[src/rtl/alu_arbiter.sv]
// Round-robin arbiter that shares one combinational ALU between NUM_REQ
// requesters and registers the result into a valid/ready response slot that
// is tagged with the owning requester's index.
//
// Ports:
//   clk_i, rst_i          clock, synchronous active-high reset
//   req_valid_i/ready_o   per-requester handshake (at most one ready bit high)
//   req_a_i/b_i           packed operands, requester k at [k*DATA_WIDTH +: DATA_WIDTH]
//   req_ctl_i/shamt_i     packed ALU op (4b) and shift amount (5b) per requester
//   alu_*_o, alu_result_i drive to / result from the external combinational ALU
//   rsp_valid_o/ready_i   response handshake
//   rsp_id_o              index of the requester owning the response
//   rsp_result_o/zero_o   captured result and its all-bits-zero flag
module alu_arbiter #(
  parameter int unsigned DATA_WIDTH = 32,
  parameter int unsigned NUM_REQ    = 2,
  parameter int unsigned ID_W       = (NUM_REQ > 1) ? $clog2(NUM_REQ) : 1,
  parameter logic [3:0]  ALU_ADD    = 4'h0
) (
  input  logic                          clk_i,
  input  logic                          rst_i,
  input  logic [NUM_REQ-1:0]            req_valid_i,
  output logic [NUM_REQ-1:0]            req_ready_o,
  input  logic [NUM_REQ*DATA_WIDTH-1:0] req_a_i,
  input  logic [NUM_REQ*DATA_WIDTH-1:0] req_b_i,
  input  logic [NUM_REQ*4-1:0]          req_ctl_i,
  input  logic [NUM_REQ*5-1:0]          req_shamt_i,
  output logic [DATA_WIDTH-1:0]         alu_a_o,
  output logic [DATA_WIDTH-1:0]         alu_b_o,
  output logic [3:0]                    alu_ctl_o,
  output logic [4:0]                    alu_shamt_o,
  input  logic [DATA_WIDTH-1:0]         alu_result_i,
  output logic                          rsp_valid_o,
  input  logic                          rsp_ready_i,
  output logic [ID_W-1:0]               rsp_id_o,
  output logic [DATA_WIDTH-1:0]         rsp_result_o,
  output logic                          rsp_zero_o
);

  localparam int unsigned CTL_W   = 4;
  localparam int unsigned SHAMT_W = 5;
  localparam logic [ID_W-1:0] PTR_RST = ID_W'(NUM_REQ - 1);

  logic [ID_W-1:0] ptr;
  logic [ID_W-1:0] gnt_idx;
  logic            gnt_found;
  logic            adv;
  logic            fire;

  // First valid requester after the last-granted one, wrapping modulo NUM_REQ.
  always_comb begin : grant_search
    logic [ID_W-1:0] cand;
    gnt_found = 1'b0;
    gnt_idx   = '0;
    cand      = '0;
    for (int unsigned i = 1; i <= NUM_REQ; i++) begin
      cand = ID_W'((32'(ptr) + i) % NUM_REQ);
      if (!gnt_found && req_valid_i[cand]) begin
        gnt_found = 1'b1;
        gnt_idx   = cand;
      end
    end
  end

  // The response slot can take a new result when empty or draining this cycle.
  assign adv  = !rsp_valid_o || rsp_ready_i;
  assign fire = gnt_found && adv && !rst_i;

  always_comb begin : ready_decode
    req_ready_o = '0;
    if (fire) begin
      req_ready_o[gnt_idx] = 1'b1;
    end
  end

  // ALU follows the grant even when stalled, so the result is ready on resume.
  always_comb begin : alu_drive
    alu_a_o     = '0;
    alu_b_o     = '0;
    alu_ctl_o   = ALU_ADD;
    alu_shamt_o = '0;
    if (gnt_found) begin
      alu_a_o     = req_a_i[32'(gnt_idx)*DATA_WIDTH +: DATA_WIDTH];
      alu_b_o     = req_b_i[32'(gnt_idx)*DATA_WIDTH +: DATA_WIDTH];
      alu_ctl_o   = req_ctl_i[32'(gnt_idx)*CTL_W +: CTL_W];
      alu_shamt_o = req_shamt_i[32'(gnt_idx)*SHAMT_W +: SHAMT_W];
    end
  end

  // Response register and round-robin pointer; pointer moves only on accept.
  always_ff @(posedge clk_i) begin
    if (rst_i) begin
      rsp_valid_o  <= 1'b0;
      rsp_id_o     <= '0;
      rsp_result_o <= '0;
      rsp_zero_o   <= 1'b0;
      ptr          <= PTR_RST;
    end else if (fire) begin
      rsp_valid_o  <= 1'b1;
      rsp_id_o     <= gnt_idx;
      rsp_result_o <= alu_result_i;
      rsp_zero_o   <= (alu_result_i == '0);
      ptr          <= gnt_idx;
    end else if (rsp_valid_o && rsp_ready_i) begin
      rsp_valid_o  <= 1'b0;
    end
  end

endmodule

[config.mk]
export PLATFORM = ihp-sg13g2
export DESIGN_NAME = alu_arbiter
export DESIGN_NICKNAME = d
export VERILOG_FILES = /design/src/rtl/alu_arbiter.sv
export SDC_FILE = /design/constraint.sdc
export NUM_CORES = 1
export LEC_CHECK = 0
export BUFFER_PORTS_ARGS = -buffer_cell sg13g2_buf_4
export CAP_MARGIN = 20
export CORE_MARGIN = 22
export CORE_UTILIZATION = 40
export CTS_BUF_LIST = sg13g2_buf_4 sg13g2_buf_8 sg13g2_buf_16
export DETAILED_ROUTE_END_ITERATION = 8
export PLACE_DENSITY = 0.83
export SLEW_MARGIN = 20
export SYNTH_ARGS = -nofsm -noshare
export SYNTH_HDL_FRONTEND = slang
export SYNTH_SLANG_ARGS = --single-unit
[constraint.sdc]
create_clock -name clk_i -period 0.9 [get_ports clk_i]
set_input_delay 0.045 -clock clk_i [delete_from_list [all_inputs] [get_ports clk_i]]
set_output_delay 0.045 -clock clk_i [all_outputs]
set_load 0.01 [all_outputs]
==> results of run 1 <==
==> cell usage after synthesis <==
cell type	count	share of area [%]
buf_1	12	1.8
dfrbpq_1	36	36
nor2_1	4	0.59
and4_1	1	0.29
buf_8	2	0.95
inv_1	2	0.22
nor3_2	1	0.33
a21oi_2	1	0.29
nor2b_2	1	0.26
nor4_1	7	1.5
nand2b_1	35	6.4
nand3_1	1	0.18
buf_4	1	0.29
buf_2	21	3.9
nand2_1	179	26
nor2b_1	3	0.55
nand3b_1	1	0.26
o21ai_1	107	20
tiehi	1	0.15
nand4_1	1	0.22
nor3_1	1	0.18
==> timing repair <==
action,CTS
endpoints found under the hold margin,28
pin swaps,34
endpoints found under the setup margin,92
setup buffers,14
hold buffers,28
gates resized for setup,69
gates cloned,0
==> metrics by stage <==
step / TNS, ns / util, % / area, µm² / setup slack [ns]
detailed placement: -2.36 / 82.1 / 9980 / -0.323
global placement: 0 / 81.9 / 9960 / 0.0411
floorplan: 0 / - / 5190 / 0.0972
CTS: -13.77 / 92.3 / 11200 / -0.231
==> kinds of logic after synthesis <==
group / after synthesis / share of synthesized area (%)
other cells: 1 / 0.147
buf+inv: 38 / 7.09
compound gates: 108 / 19.9
simple gates: 235 / 37.1
flops: 36 / 35.7
==> results.json, run 1 <==
{
  "syn_area_um2": 4940,
  "row_count": 29,
  "placedCellCount": 784,
  "clock_path_buffers": 2,
  "place_congestion": 0.743,
  "crit_endpoint": "alu_a_o[13]",
  "firstError": "[ERROR DPL-0033] detailed placement checks failed during check placement.",
  "root_buffer": "buf_4",
  "postSynthAreaPerCell_um2": 11.8,
  "synthDistinctLibCells": 21,
  "numCtsBuffers": 9,
  "worstEndpointType": "top-level output",
  "grt_max_degree": 9,
  "yosysSeqAreaShare_pct": 35.7,
  "antenna_found_initial": 0,
  "dp_hpwl_um": 22500,
  "initial_core_util_pct": 40.6,
  "io_pins": 293,
  "cts.sinks": 36,
  "lastStage": "global routing",
  "die_w_um": 155,
  "synth_cells": 418,
  "ys_seq_elements": 36,
  "htreeDepth": 3,
  "port_buffers": 292,
  "run_status": "did not finish",
  "ys_warn_count": 1,
  "die_y_um": 155
}
==> run 2: changes to the inputs <==
CORE_UTILIZATION = 25   (was 40)
CTS_BUF_LIST = unset   (was sg13g2_buf_4 sg13g2_buf_8 sg13g2_buf_16)
PLACE_DENSITY = unset   (was 0.83)
PLACE_DENSITY_LB_ADDON = 0.15   (was unset)
==> run 2 against run 1 <==
The flow now finishes, with violations (setup timing). Synthesized cell count stayed put. Area after synthesis unchanged.
==> results.json, run 2 <==
{
  "synth_cells": 418,
  "grt-ovfl-total": 0,
  "initial_core_util_pct": 25.2,
  "synthXorXnorAreaFrac_pct": 0,
  "hold_viol_final": 0,
  "cts.sinks": 36,
  "synth_compound_area_share_pct": 19.9,
  "synthTopCellsByCount": "nand2_1 (179), o21ai_1 (107), dfrbpq_1 (36)",
  "row_count": 37,
  "root_buffer": "buf_8",
  "drive_gt1_share_pct": 54.1,
  "worstPathArrival_ns": 1.01,
  "worstMarginPinSlew_ns": 0.251,
  "run_status": "finished with violations",
  "htreeDepth": 3,
  "slew_viol_final": 0,
  "most-common-layout-cells": "buf_4 (295), o21ai_1 (107), nand2_1 (101)",
  "period_share_pct": 117,
  "clock_skew_ns": 0.00183,
  "nFillCells": 1054,
  "port_buffers": 292,
  "yosysTopAreaCellShare_pct": 35.7,
  "dieArea_um2": 34100,
  "max_freq_mhz": 951,
  "worst_setup_path_end_kind": "output pin",
  "io_pins": 293,
  "synthDistinctLibCells": 21,
  "yosysSeqAreaShare_pct": 35.7,
  "timing.max_cap.violations": 0,
  "synth-simple-area-share_pct": 37.1,
  "power.density_nw_per_um2": 492,
  "fin_crit_ns": 1.05,
  "n_tap_cell": 0,
  "peakVddDrop_uv": 13100,
  "max_flop_register": "rsp_result_o",
  "drc": 0,
  "n_antenna_cell": 0,
  "die_y_um": 185,
  "cts_tree": "done",
  "clock_path_buffers": 2,
  "required_ns": 0.85,
  "firstDrtPassIters": 4,
  "synth_flop_cell": "dfrbpq_1",
  "final_common_cell": "buf_4",
  "holdBufCountCts": 0,
  "grt_pass1_wl_um": 33700,
  "wl_per_cell_um": 29.9,
  "antenna_left": 0,
  "stdcell_area_um2": 11600,
  "drt-total-wl_um": 24300,
  "worstSetupStartpointType": "flop",
  "p_leak_nw": 642,
  "ys_seq_elements": 36,
  "ys_warn_count": 1,
  "fin_util_pct": 59.1,
  "grt_max_degree": 9,
  "syn_area_um2": 4940,
  "layout.nets": 993,
  "rsz0062_at_grt": "yes",
  "setup_tns_ns": -7.95,
  "numCtsBuffers": 9,
  "criticalPathCategory": "reg -> out",
  "finalSetupViolCount": 76,
  "relSlewSlack_pct": 90.0,
  "largest_reg_flops": 32,
  "critPathMaxFanout": 8,
  "hp-class": "in -> reg",
  "total_power_w": 0.00570,
  "cts.clk_slew.worst_paths_ns": 0.03,
  "via_count": 4022,
  "fin_ws_ns": -0.151,
  "synth_top_area_cell": "dfrbpq_1",
  "placed_cell_area_um2": 9920,
  "synth_comb_area_leader": "simple AND/OR/NAND/NOR gates",
  "drtIter0Drc": 164,
  "postSynthAreaPerCell_um2": 11.8,
  "failed_checks": "setup timing",
  "die_w_um": 185,
  "core_area_um2": 19600,
  "clock_latency_ns": 0.17,
  "syn_to_final_growth_pct": 134,
  "first_global_vias": 4176,
  "drv_fanout": 0,
  "grt.total_usage_pct": 9.18,
  "synthMuxAreaShare_pct": 0,
  "dp_hpwl_um": 21300,
  "place_congestion": 0.644,
  "avgViaCountPerCell": 4.95,
  "synth.most_common_cell": "nand2_1",
  "yosys-top-cells-area": "dfrbpq_1 (36%), nand2_1 (26%), o21ai_1 (20%)",
  "antenna_found_initial": 0
}
run 2: cell counts after synthesis:
Identical to the previous run, type by type.
run 2: per-layer routing:
metal / GRT usage (%) / vias to the layer above / wire, µm / share of wire (%)
Metal1: - / 2154 / - / -
Metal2: 21.2 / 1814 / 12000 / 49
Metal3: 16.0 / 54 / 12100 / 50
Metal4: 0.107 / 0 / 231 / 0.95
Metal5: 0 / - / 0 / 0
run 2: final cells by class:
class	count	area (µm²)	share of cell area, %
Multi-Input combinational cell	343	3110	26.8
Inverter	2	10.9	0.0940
Timing Repair Buffer	382	6210	53.6
Sequential cell	36	1770	15.2
Clock inverter	4	21.8	0.188
Tie cell	36	261	2.26
Clock buffer	9	212	1.83
run 2: critical path, cell delays in order (launching register included):
cell and delay, ns:
dfrbpq_2 0.18, a21oi_2 0.13, buf_8 0.14, buf_8 0.09, buf_8 0.07, nand2_1 0.05
o21ai_1 0.05, buf_4 0.13
run 2: worst paths after layout:
check	cells after the start	slack, ns	startpoint	to
worst min register to register	2	0.30	rsp_result_o[13]$_SDFFE_PP0P_	rsp_result_o[13]$_SDFFE_PP0P_
worst max register to register	7	-0.01	ptr$_SDFFE_PP1P_	rsp_id_o$_SDFFE_PP0P_
worst min-delay path	3	0.03	alu_result_i[21]	rsp_result_o[21]$_SDFFE_PP0P_
worst max-delay path	7	-0.15	ptr$_SDFFE_PP1P_	alu_ctl_o[3]
run 2: cell families (layout without fill, tap and decap cells):
group,Yosys count,count (layout)
AO/OA/AOI/OAI,108,108
buffers and inverters,38,397
AND/OR/NAND/NOR,235,235
flip-flops,36,36
other,1,36
run 2: repair_timing:
item,4_1_cts,5_1_grt
setup buffers,9,8
gates cloned,0,0
resized for setup,102,70
setup endpoints to repair,91,109
pin swaps,33,34
run 2: stage by stage:
| step | hold WS [ns] | setup WS [ns] | std cells |
|---|---|---|---|
| after floorplan | 0.141 | 0.0972 | 453 |
| after global placement | 0.208 | -0.133 | 781 |
| after detailed placement | 0.212 | -0.110 | 783 |
| after CTS | 0.0256 | -0.172 | 804 |
| after global routing | 0.0178 | -0.230 | 812 |
| final | 0.0344 | -0.151 | 812 |
run 2: where the power goes:
| group | total [W] | internal [W] | switching [W] |
|---|---|---|---|
| registers | 0.00237 | 0.00232 | 0.0000495 |
| clock network | 0.00120 | 0.000747 | 0.000456 |
| logic | 0.00213 | 0.00134 | 0.000793 |
| total | 0.00570 | 0.00441 | 0.00130 |
No activity file was read; power rests on OpenSTA's default activity.
==> run 3: changes to the inputs <==
PLACE_DENSITY = 0.67   (was unset)
PLACE_DENSITY_LB_ADDON = unset   (was 0.15)
==> run 3 against run 2 <==
The flow still finishes with violations (setup timing). Flip-flop and latch count unchanged. Register-to-register slack worse by 0.05 ns. Via count up 1.9%. Largest power group unchanged. Die area unchanged. Power up 1.2%. Fmax up 1.4%. Combinational power up 4%. Global-route usage down 0.061 points. Wire length up 2.4%. First-iteration DRC count down 4.9%. Non-clock buffer count up 8.
==> results.json, run 3 (same netlist as run 2, synthesis figures left out) <==
{
  "worstSetupStartpointType": "flop",
  "antenna_found_initial": 0,
  "metal4_length_um": 550,
  "critPathMaxFanout": 7,
  "most-common-layout-cells": "buf_4 (291), nand2_1 (109), o21ai_1 (107)",
  "io_pins": 293,
  "dieArea_um2": 34100,
  "finalSetupViolCount": 95,
  "slowest_stage": "dfrbpq_2",
  "clock_skew_ns": 0.00187,
  "worst_setup_path_end_kind": "output pin",
  "min_to": "rsp_result_o[28]$_SDFFE_PP0P_",
  "drc": 0,
  "rsz0062_at_grt": "yes",
  "hp-class": "in -> reg",
  "root_buffer": "buf_8",
  "rr_startpoint": "rsp_valid_o$_SDFFE_PP0P_",
  "hold_depth": 3,
  "n_antenna_cell": 0,
  "n_tap_cell": 0,
  "top_layer": "Metal5",
  "power.density_nw_per_um2": 491,
  "rr_endpoint": "rsp_result_o[15]$_SDFFE_PP0P_",
  "die_w_um": 185,
  "peakVddDrop_uv": 9270,
  "via_count": 4100,
  "reg2reg_setup_slack_ns": -0.06,
  "period_share_pct": 115,
  "layout.nets": 1001,
  "p_leak_nw": 650,
  "final_common_cell": "buf_4",
  "wl_metal2_um": 11100,
  "antenna_left": 0,
  "total_power_w": 0.00577,
  "worstMarginPinSlew_ns": 0.239,
  "firstDrtPassIters": 4,
  "avgViaCountPerCell": 5.00,
  "largest_reg_flops": 32,
  "drtIter0Drc": 156,
  "syn_to_final_growth_pct": 138,
  "slew_viol_final": 0,
  "cts.sinks": 36,
  "cts_tree": "done",
  "first_global_vias": 4217,
  "dp_hpwl_um": 21400,
  "fin_ws_ns": -0.136,
  "relSlewSlack_pct": 90.5,
  "numCtsBuffers": 9,
  "hold_viol_final": 0,
  "fin_crit_ns": 1.04,
  "drive_gt1_share_pct": 53.8,
  "criticalPathCategory": "reg -> out",
  "failed_checks": "setup timing",
  "max_flop_register": "rsp_result_o",
  "drt-total-wl_um": 24900,
  "drv_fanout": 0,
  "die_y_um": 185,
  "initial_core_util_pct": 25.2,
  "wl_per_cell_um": 30.3,
  "port_buffers": 292,
  "grt_max_degree": 9,
  "clock_latency_ns": 0.17,
  "run_status": "finished with violations",
  "grt_pass1_wl_um": 33700,
  "timing.max_cap.violations": 0,
  "setup_tns_ns": -6.40,
  "clock_path_buffers": 2,
  "htreeDepth": 3,
  "cts.clk_slew.worst_paths_ns": 0.03,
  "core_area_um2": 19600,
  "worstPathArrival_ns": 0.99,
  "max_freq_mhz": 965,
  "grt.total_usage_pct": 9.12,
  "grt-ovfl-total": 0,
  "required_ns": 0.85,
  "metal3_length_um": 13200,
  "place_congestion": 0.688,
  "max_stage_delay_ns": 0.18,
  "min_from": "alu_result_i[28]",
  "row_count": 37,
  "ff2ff_path_depth": 8,
  "holdBufCountCts": 0,
  "path_cells": "a21oi_2, buf_8, buf_4, buf_8, nand2_1, o21ai_1, buf_4"
}
==> run 3: critical path, delay by kind of cell (launching register included) <==
| kind | cells | cell delay (ns) |
|---|---|---|
| buffers and inverters | 4 | 0.42 |
| flip-flops | 1 | 0.18 |
| AO/OA/AOI/OAI | 2 | 0.16 |
| AND/OR/NAND/NOR | 1 | 0.05 |
==> run 3: worst max-delay path by stage <==
| stage | start | to | slack, ns | depth (start not counted) |
|---|---|---|---|---|
| 5_1_grt | ptr$_SDFFE_PP1P_ | alu_shamt_o[3] | -0.20 | 6 |
| 6_report | ptr$_SDFFE_PP1P_ | alu_ctl_o[3] | -0.14 | 7 |
| 3_3_place_gp | req_valid_i[0] | alu_a_o[11] | 0.005 | 7 |
| 3_5_place_dp | req_valid_i[0] | alu_a_o[26] | -0.03 | 7 |
| 2_1_floorplan | rsp_valid_o$_SDFFE_PP0P_ | rsp_zero_o$_SDFFE_PP0P_ | 0.1 | 6 |
| 4_1_cts | ptr$_SDFFE_PP1P_ | alu_a_o[9] | -0.13 | 7 |
==> run 3: final cells by class <==
type,count,area [µm²]
fillers,974,7840
repair buffers,390,6410
multi-input cells,343,3080
flip-flops and latches,36,1770
tie cells,36,261
clock buffers,9,212
clock inverters,4,21.8
inverters,2,12.7
==> run 3: repair_timing <==
item | in CTS | in global routing
setup buffers | 10 | 12
endpoints found under the setup margin | 82 | 108
cloned | 0 | 0
pin swaps | 43 | 61
gates resized for setup | 90 | 96
==> run 3: metal layers <==
layer,vias up,global-route usage [%]
Metal1,2166,-
Metal3,71,16.9
Metal2,1859,19.2
Metal4,4,0.454
Metal5,-,0.0830
==> run 3: per-stage QoR <==
| stage | setup WS, ns | hold slack, ns | instance area, µm² | util [%] | cells |
|---|---|---|---|---|---|
| after floorplan | 0.0972 | 0.141 | 5190 | - | 453 |
| after global placement | 0.00528 | 0.208 | 9990 | 51.0 | 789 |
| after detailed placement | -0.0254 | 0.211 | 9990 | 51.0 | 789 |
| after CTS | -0.126 | 0.0247 | 11000 | 55.9 | 812 |
| after global routing | -0.199 | 0.0266 | 11800 | 60.0 | 820 |
| final | -0.136 | 0.0359 | 11800 | 60.0 | 820 |
==> run 3: power breakdown <==
group | switching (W) | internal (W)
Clock | 0.000450 | 0.000746
Sequential | 0.0000488 | 0.00232
Combinational | 0.000818 | 0.00139
Total | 0.00132 | 0.00445
==> run 4: changes to the inputs <==
--- a/config.mk
+++ b/config.mk
@@ -9,5 +9,6 @@
 export CAP_MARGIN = 20
-export CORE_MARGIN = 22
+export CORE_MARGIN = 25
 export CORE_UTILIZATION = 25
 export DETAILED_ROUTE_END_ITERATION = 8
+export HOLD_SLACK_MARGIN = 0.06
 export PLACE_DENSITY = 0.67
--- a/constraint.sdc
+++ b/constraint.sdc
@@ -3,2 +3,2 @@
 set_output_delay 0.045 -clock clk_i [all_outputs]
-set_load 0.01 [all_outputs]
+set_load 0.05 [all_outputs]
==> run 4 against run 3 <==
The run still ends with setup timing unresolved. Setup slack lost 0.032 ns. Combinational power grew 33%. Largest power group is now combinational cells. Flip-flop and latch count is the same. Critical endpoint is now alu_a_o[16]. Clock-buffer cell count is the same. Largest cell class unchanged. Cell count grew 2.9%.
==> results.json, run 4 (same netlist as run 2, synthesis figures left out) <==
{
  "largest_reg_flops": 32,
  "clock_latency_ns": 0.17,
  "root_buffer": "buf_8",
  "clock_skew_ns": 0.00146,
  "peakVddDrop_uv": 12200,
  "die_w_um": 191,
  "hp-class": "in -> reg",
  "port_buffers": 292,
  "path_cells": "a21oi_2, buf_8, buf_2, nand2_1, o21ai_1, buf_4",
  "n_antenna_cell": 0,
  "drv_fanout": 0,
  "hold_slack_ns": 0.110,
  "cts_tree": "done",
  "seqCellArea_um2": 1770,
  "syn_to_final_growth_pct": 149,
  "cts.sinks": 36,
  "max_freq_mhz": 936,
  "worstSetupStartpointType": "flop",
  "worstPathArrival_ns": 1.02,
  "failed_checks": "setup timing",
  "drt-total-wl_um": 27200,
  "drtIter0Drc": 317,
  "cts.clk_slew.worst_paths_ns": 0.03,
  "power_frac_clock_pct": 18.4,
  "period_share_pct": 119,
  "critPathMaxFanout": 7,
  "place_congestion": 0.695,
  "slowest_stage": "dfrbpq_2",
  "slew_viol_final": 0,
  "nFillCells": 890,
  "criticalPathCategory": "reg -> out",
  "metal3_usage_pct": 17.6,
  "hold_viol_final": 0,
  "finalSetupViolCount": 85,
  "numCtsBuffers": 9,
  "antenna_found_initial": 0,
  "dp_hpwl_um": 22900,
  "reg2reg_setup_slack_ns": -0.02,
  "first_global_vias": 4300,
  "grt-ovfl-total": 0,
  "grt_max_degree": 9,
  "worst_setup_path_end_kind": "output pin",
  "seq_power_share_pct": 36.5,
  "avgViaCountPerCell": 5.19,
  "timing.max_cap.violations": 0,
  "wl_per_cell_um": 32.3,
  "fin_crit_ns": 1.07,
  "n_tap_cell": 0,
  "power_frac_comb_pct": 45.2,
  "switching_power_w": 0.00194,
  "rsz0062_at_grt": "yes",
  "cell_internal_pwr_w": 0.00456,
  "path_buf_inv": 3,
  "multi_input_area_um2": 3080,
  "final_common_cell": "buf_4",
  "io_pins": 293,
  "htreeDepth": 3,
  "relSlewSlack_pct": 89.8,
  "core_area_um2": 19000,
  "antenna_left": 0,
  "clock_path_buffers": 2,
  "grt_use_metal2_pct": 20.3,
  "power.density_nw_per_um2": 527,
  "fin_ws_ns": -0.168,
  "sw_frac_of_total_pct": 29.8,
  "setup_tns_ns": -9.23,
  "dieArea_um2": 36300,
  "use_metal4_pct": 0.110,
  "worstMarginPinSlew_ns": 0.255,
  "p_leak_nw": 590,
  "run_status": "finished with violations",
  "top_usage_layer": "Metal2",
  "drc": 0,
  "total_power_w": 0.00649,
  "initial_core_util_pct": 26.0,
  "layout.nets": 1025,
  "firstDrtPassIters": 4,
  "grt.total_usage_pct": 9.44,
  "max_stage_delay_ns": 0.18,
  "path_delay_family": "buffers and inverters",
  "via_count": 4377,
  "die_y_um": 191,
  "most-common-layout-cells": "buf_4 (292), nand2_1 (110), o21ai_1 (107)",
  "drive_gt1_share_pct": 52.8,
  "grt_pass1_wl_um": 36800,
  "max_flop_register": "rsp_result_o",
  "row_count": 36,
  "required_ns": 0.85
}
run 4: worst paths after layout:
check	startpoint	depth (start not counted)	end
worst min register to register	rsp_id_o$_SDFFE_PP0P_	2	rsp_id_o$_SDFFE_PP0P_
worst max register to register	rsp_valid_o$_SDFFE_PP0P_	8	rsp_result_o[20]$_SDFFE_PP0P_
worst min-delay path	alu_result_i[30]	4	rsp_result_o[30]$_SDFFE_PP0P_
worst max-delay path	ptr$_SDFFE_PP1P_	6	alu_a_o[16]
run 4: tightest hold or removal path, cell delays in order:
cell     delay [ns]
buf_4          0.06
buf_1          0.07
nand2_2        0.03
o21ai_1        0.04
run 4: power by group through the flow:
stage	Sequential, W	Combinational (W)	Clock, W
final	0.00237	0.00293	0.00119
after detailed placement	0.00239	0.00240	0
after global placement	0.00238	0.00238	0
after global routing	0.00238	0.00306	0.00128
after CTS	0.00237	0.00270	0.00123
after floorplan	0.00258	0.000934	0
run 4: layer usage:
layer,share of wire [%],wire (µm),vias to the layer above
Metal2,44,11900,2023
Metal4,3.1,838,8
Metal5,0.14,38,-
Metal3,53,14400,130
Metal1,-,-,2216
run 4: through the flow:
stage | cells | utilization, % | cell area (µm²) | setup WS (ns)
after floorplan | 453 | - | 5250 | -0.0112
after global placement | 787 | 53.3 | 10100 | -0.0610
after detailed placement | 787 | 53.3 | 10100 | -0.0196
after CTS | 837 | 61.1 | 11600 | -0.175
after global routing | 844 | 64.8 | 12300 | -0.239
final | 844 | 64.8 | 12300 | -0.168
run 4: area by class of cell:
cell class	instances	share of cell area, %
clock buffers	9	1.72
repair buffers	414	56.5
inverters	2	0.103
multi-input cells	343	25.0
tie cells	36	2.12
flip-flops and latches	36	14.3
clock inverters	4	0.177
run 4: timing repair:
item / CTS / global route
endpoints found under the setup margin: 78 / 99
gates resized for setup: 83 / 80
setup buffers: 7 / 8
hold endpoints to repair: 30 / 0
pin swaps: 45 / 26
hold buffers: 30 / 0
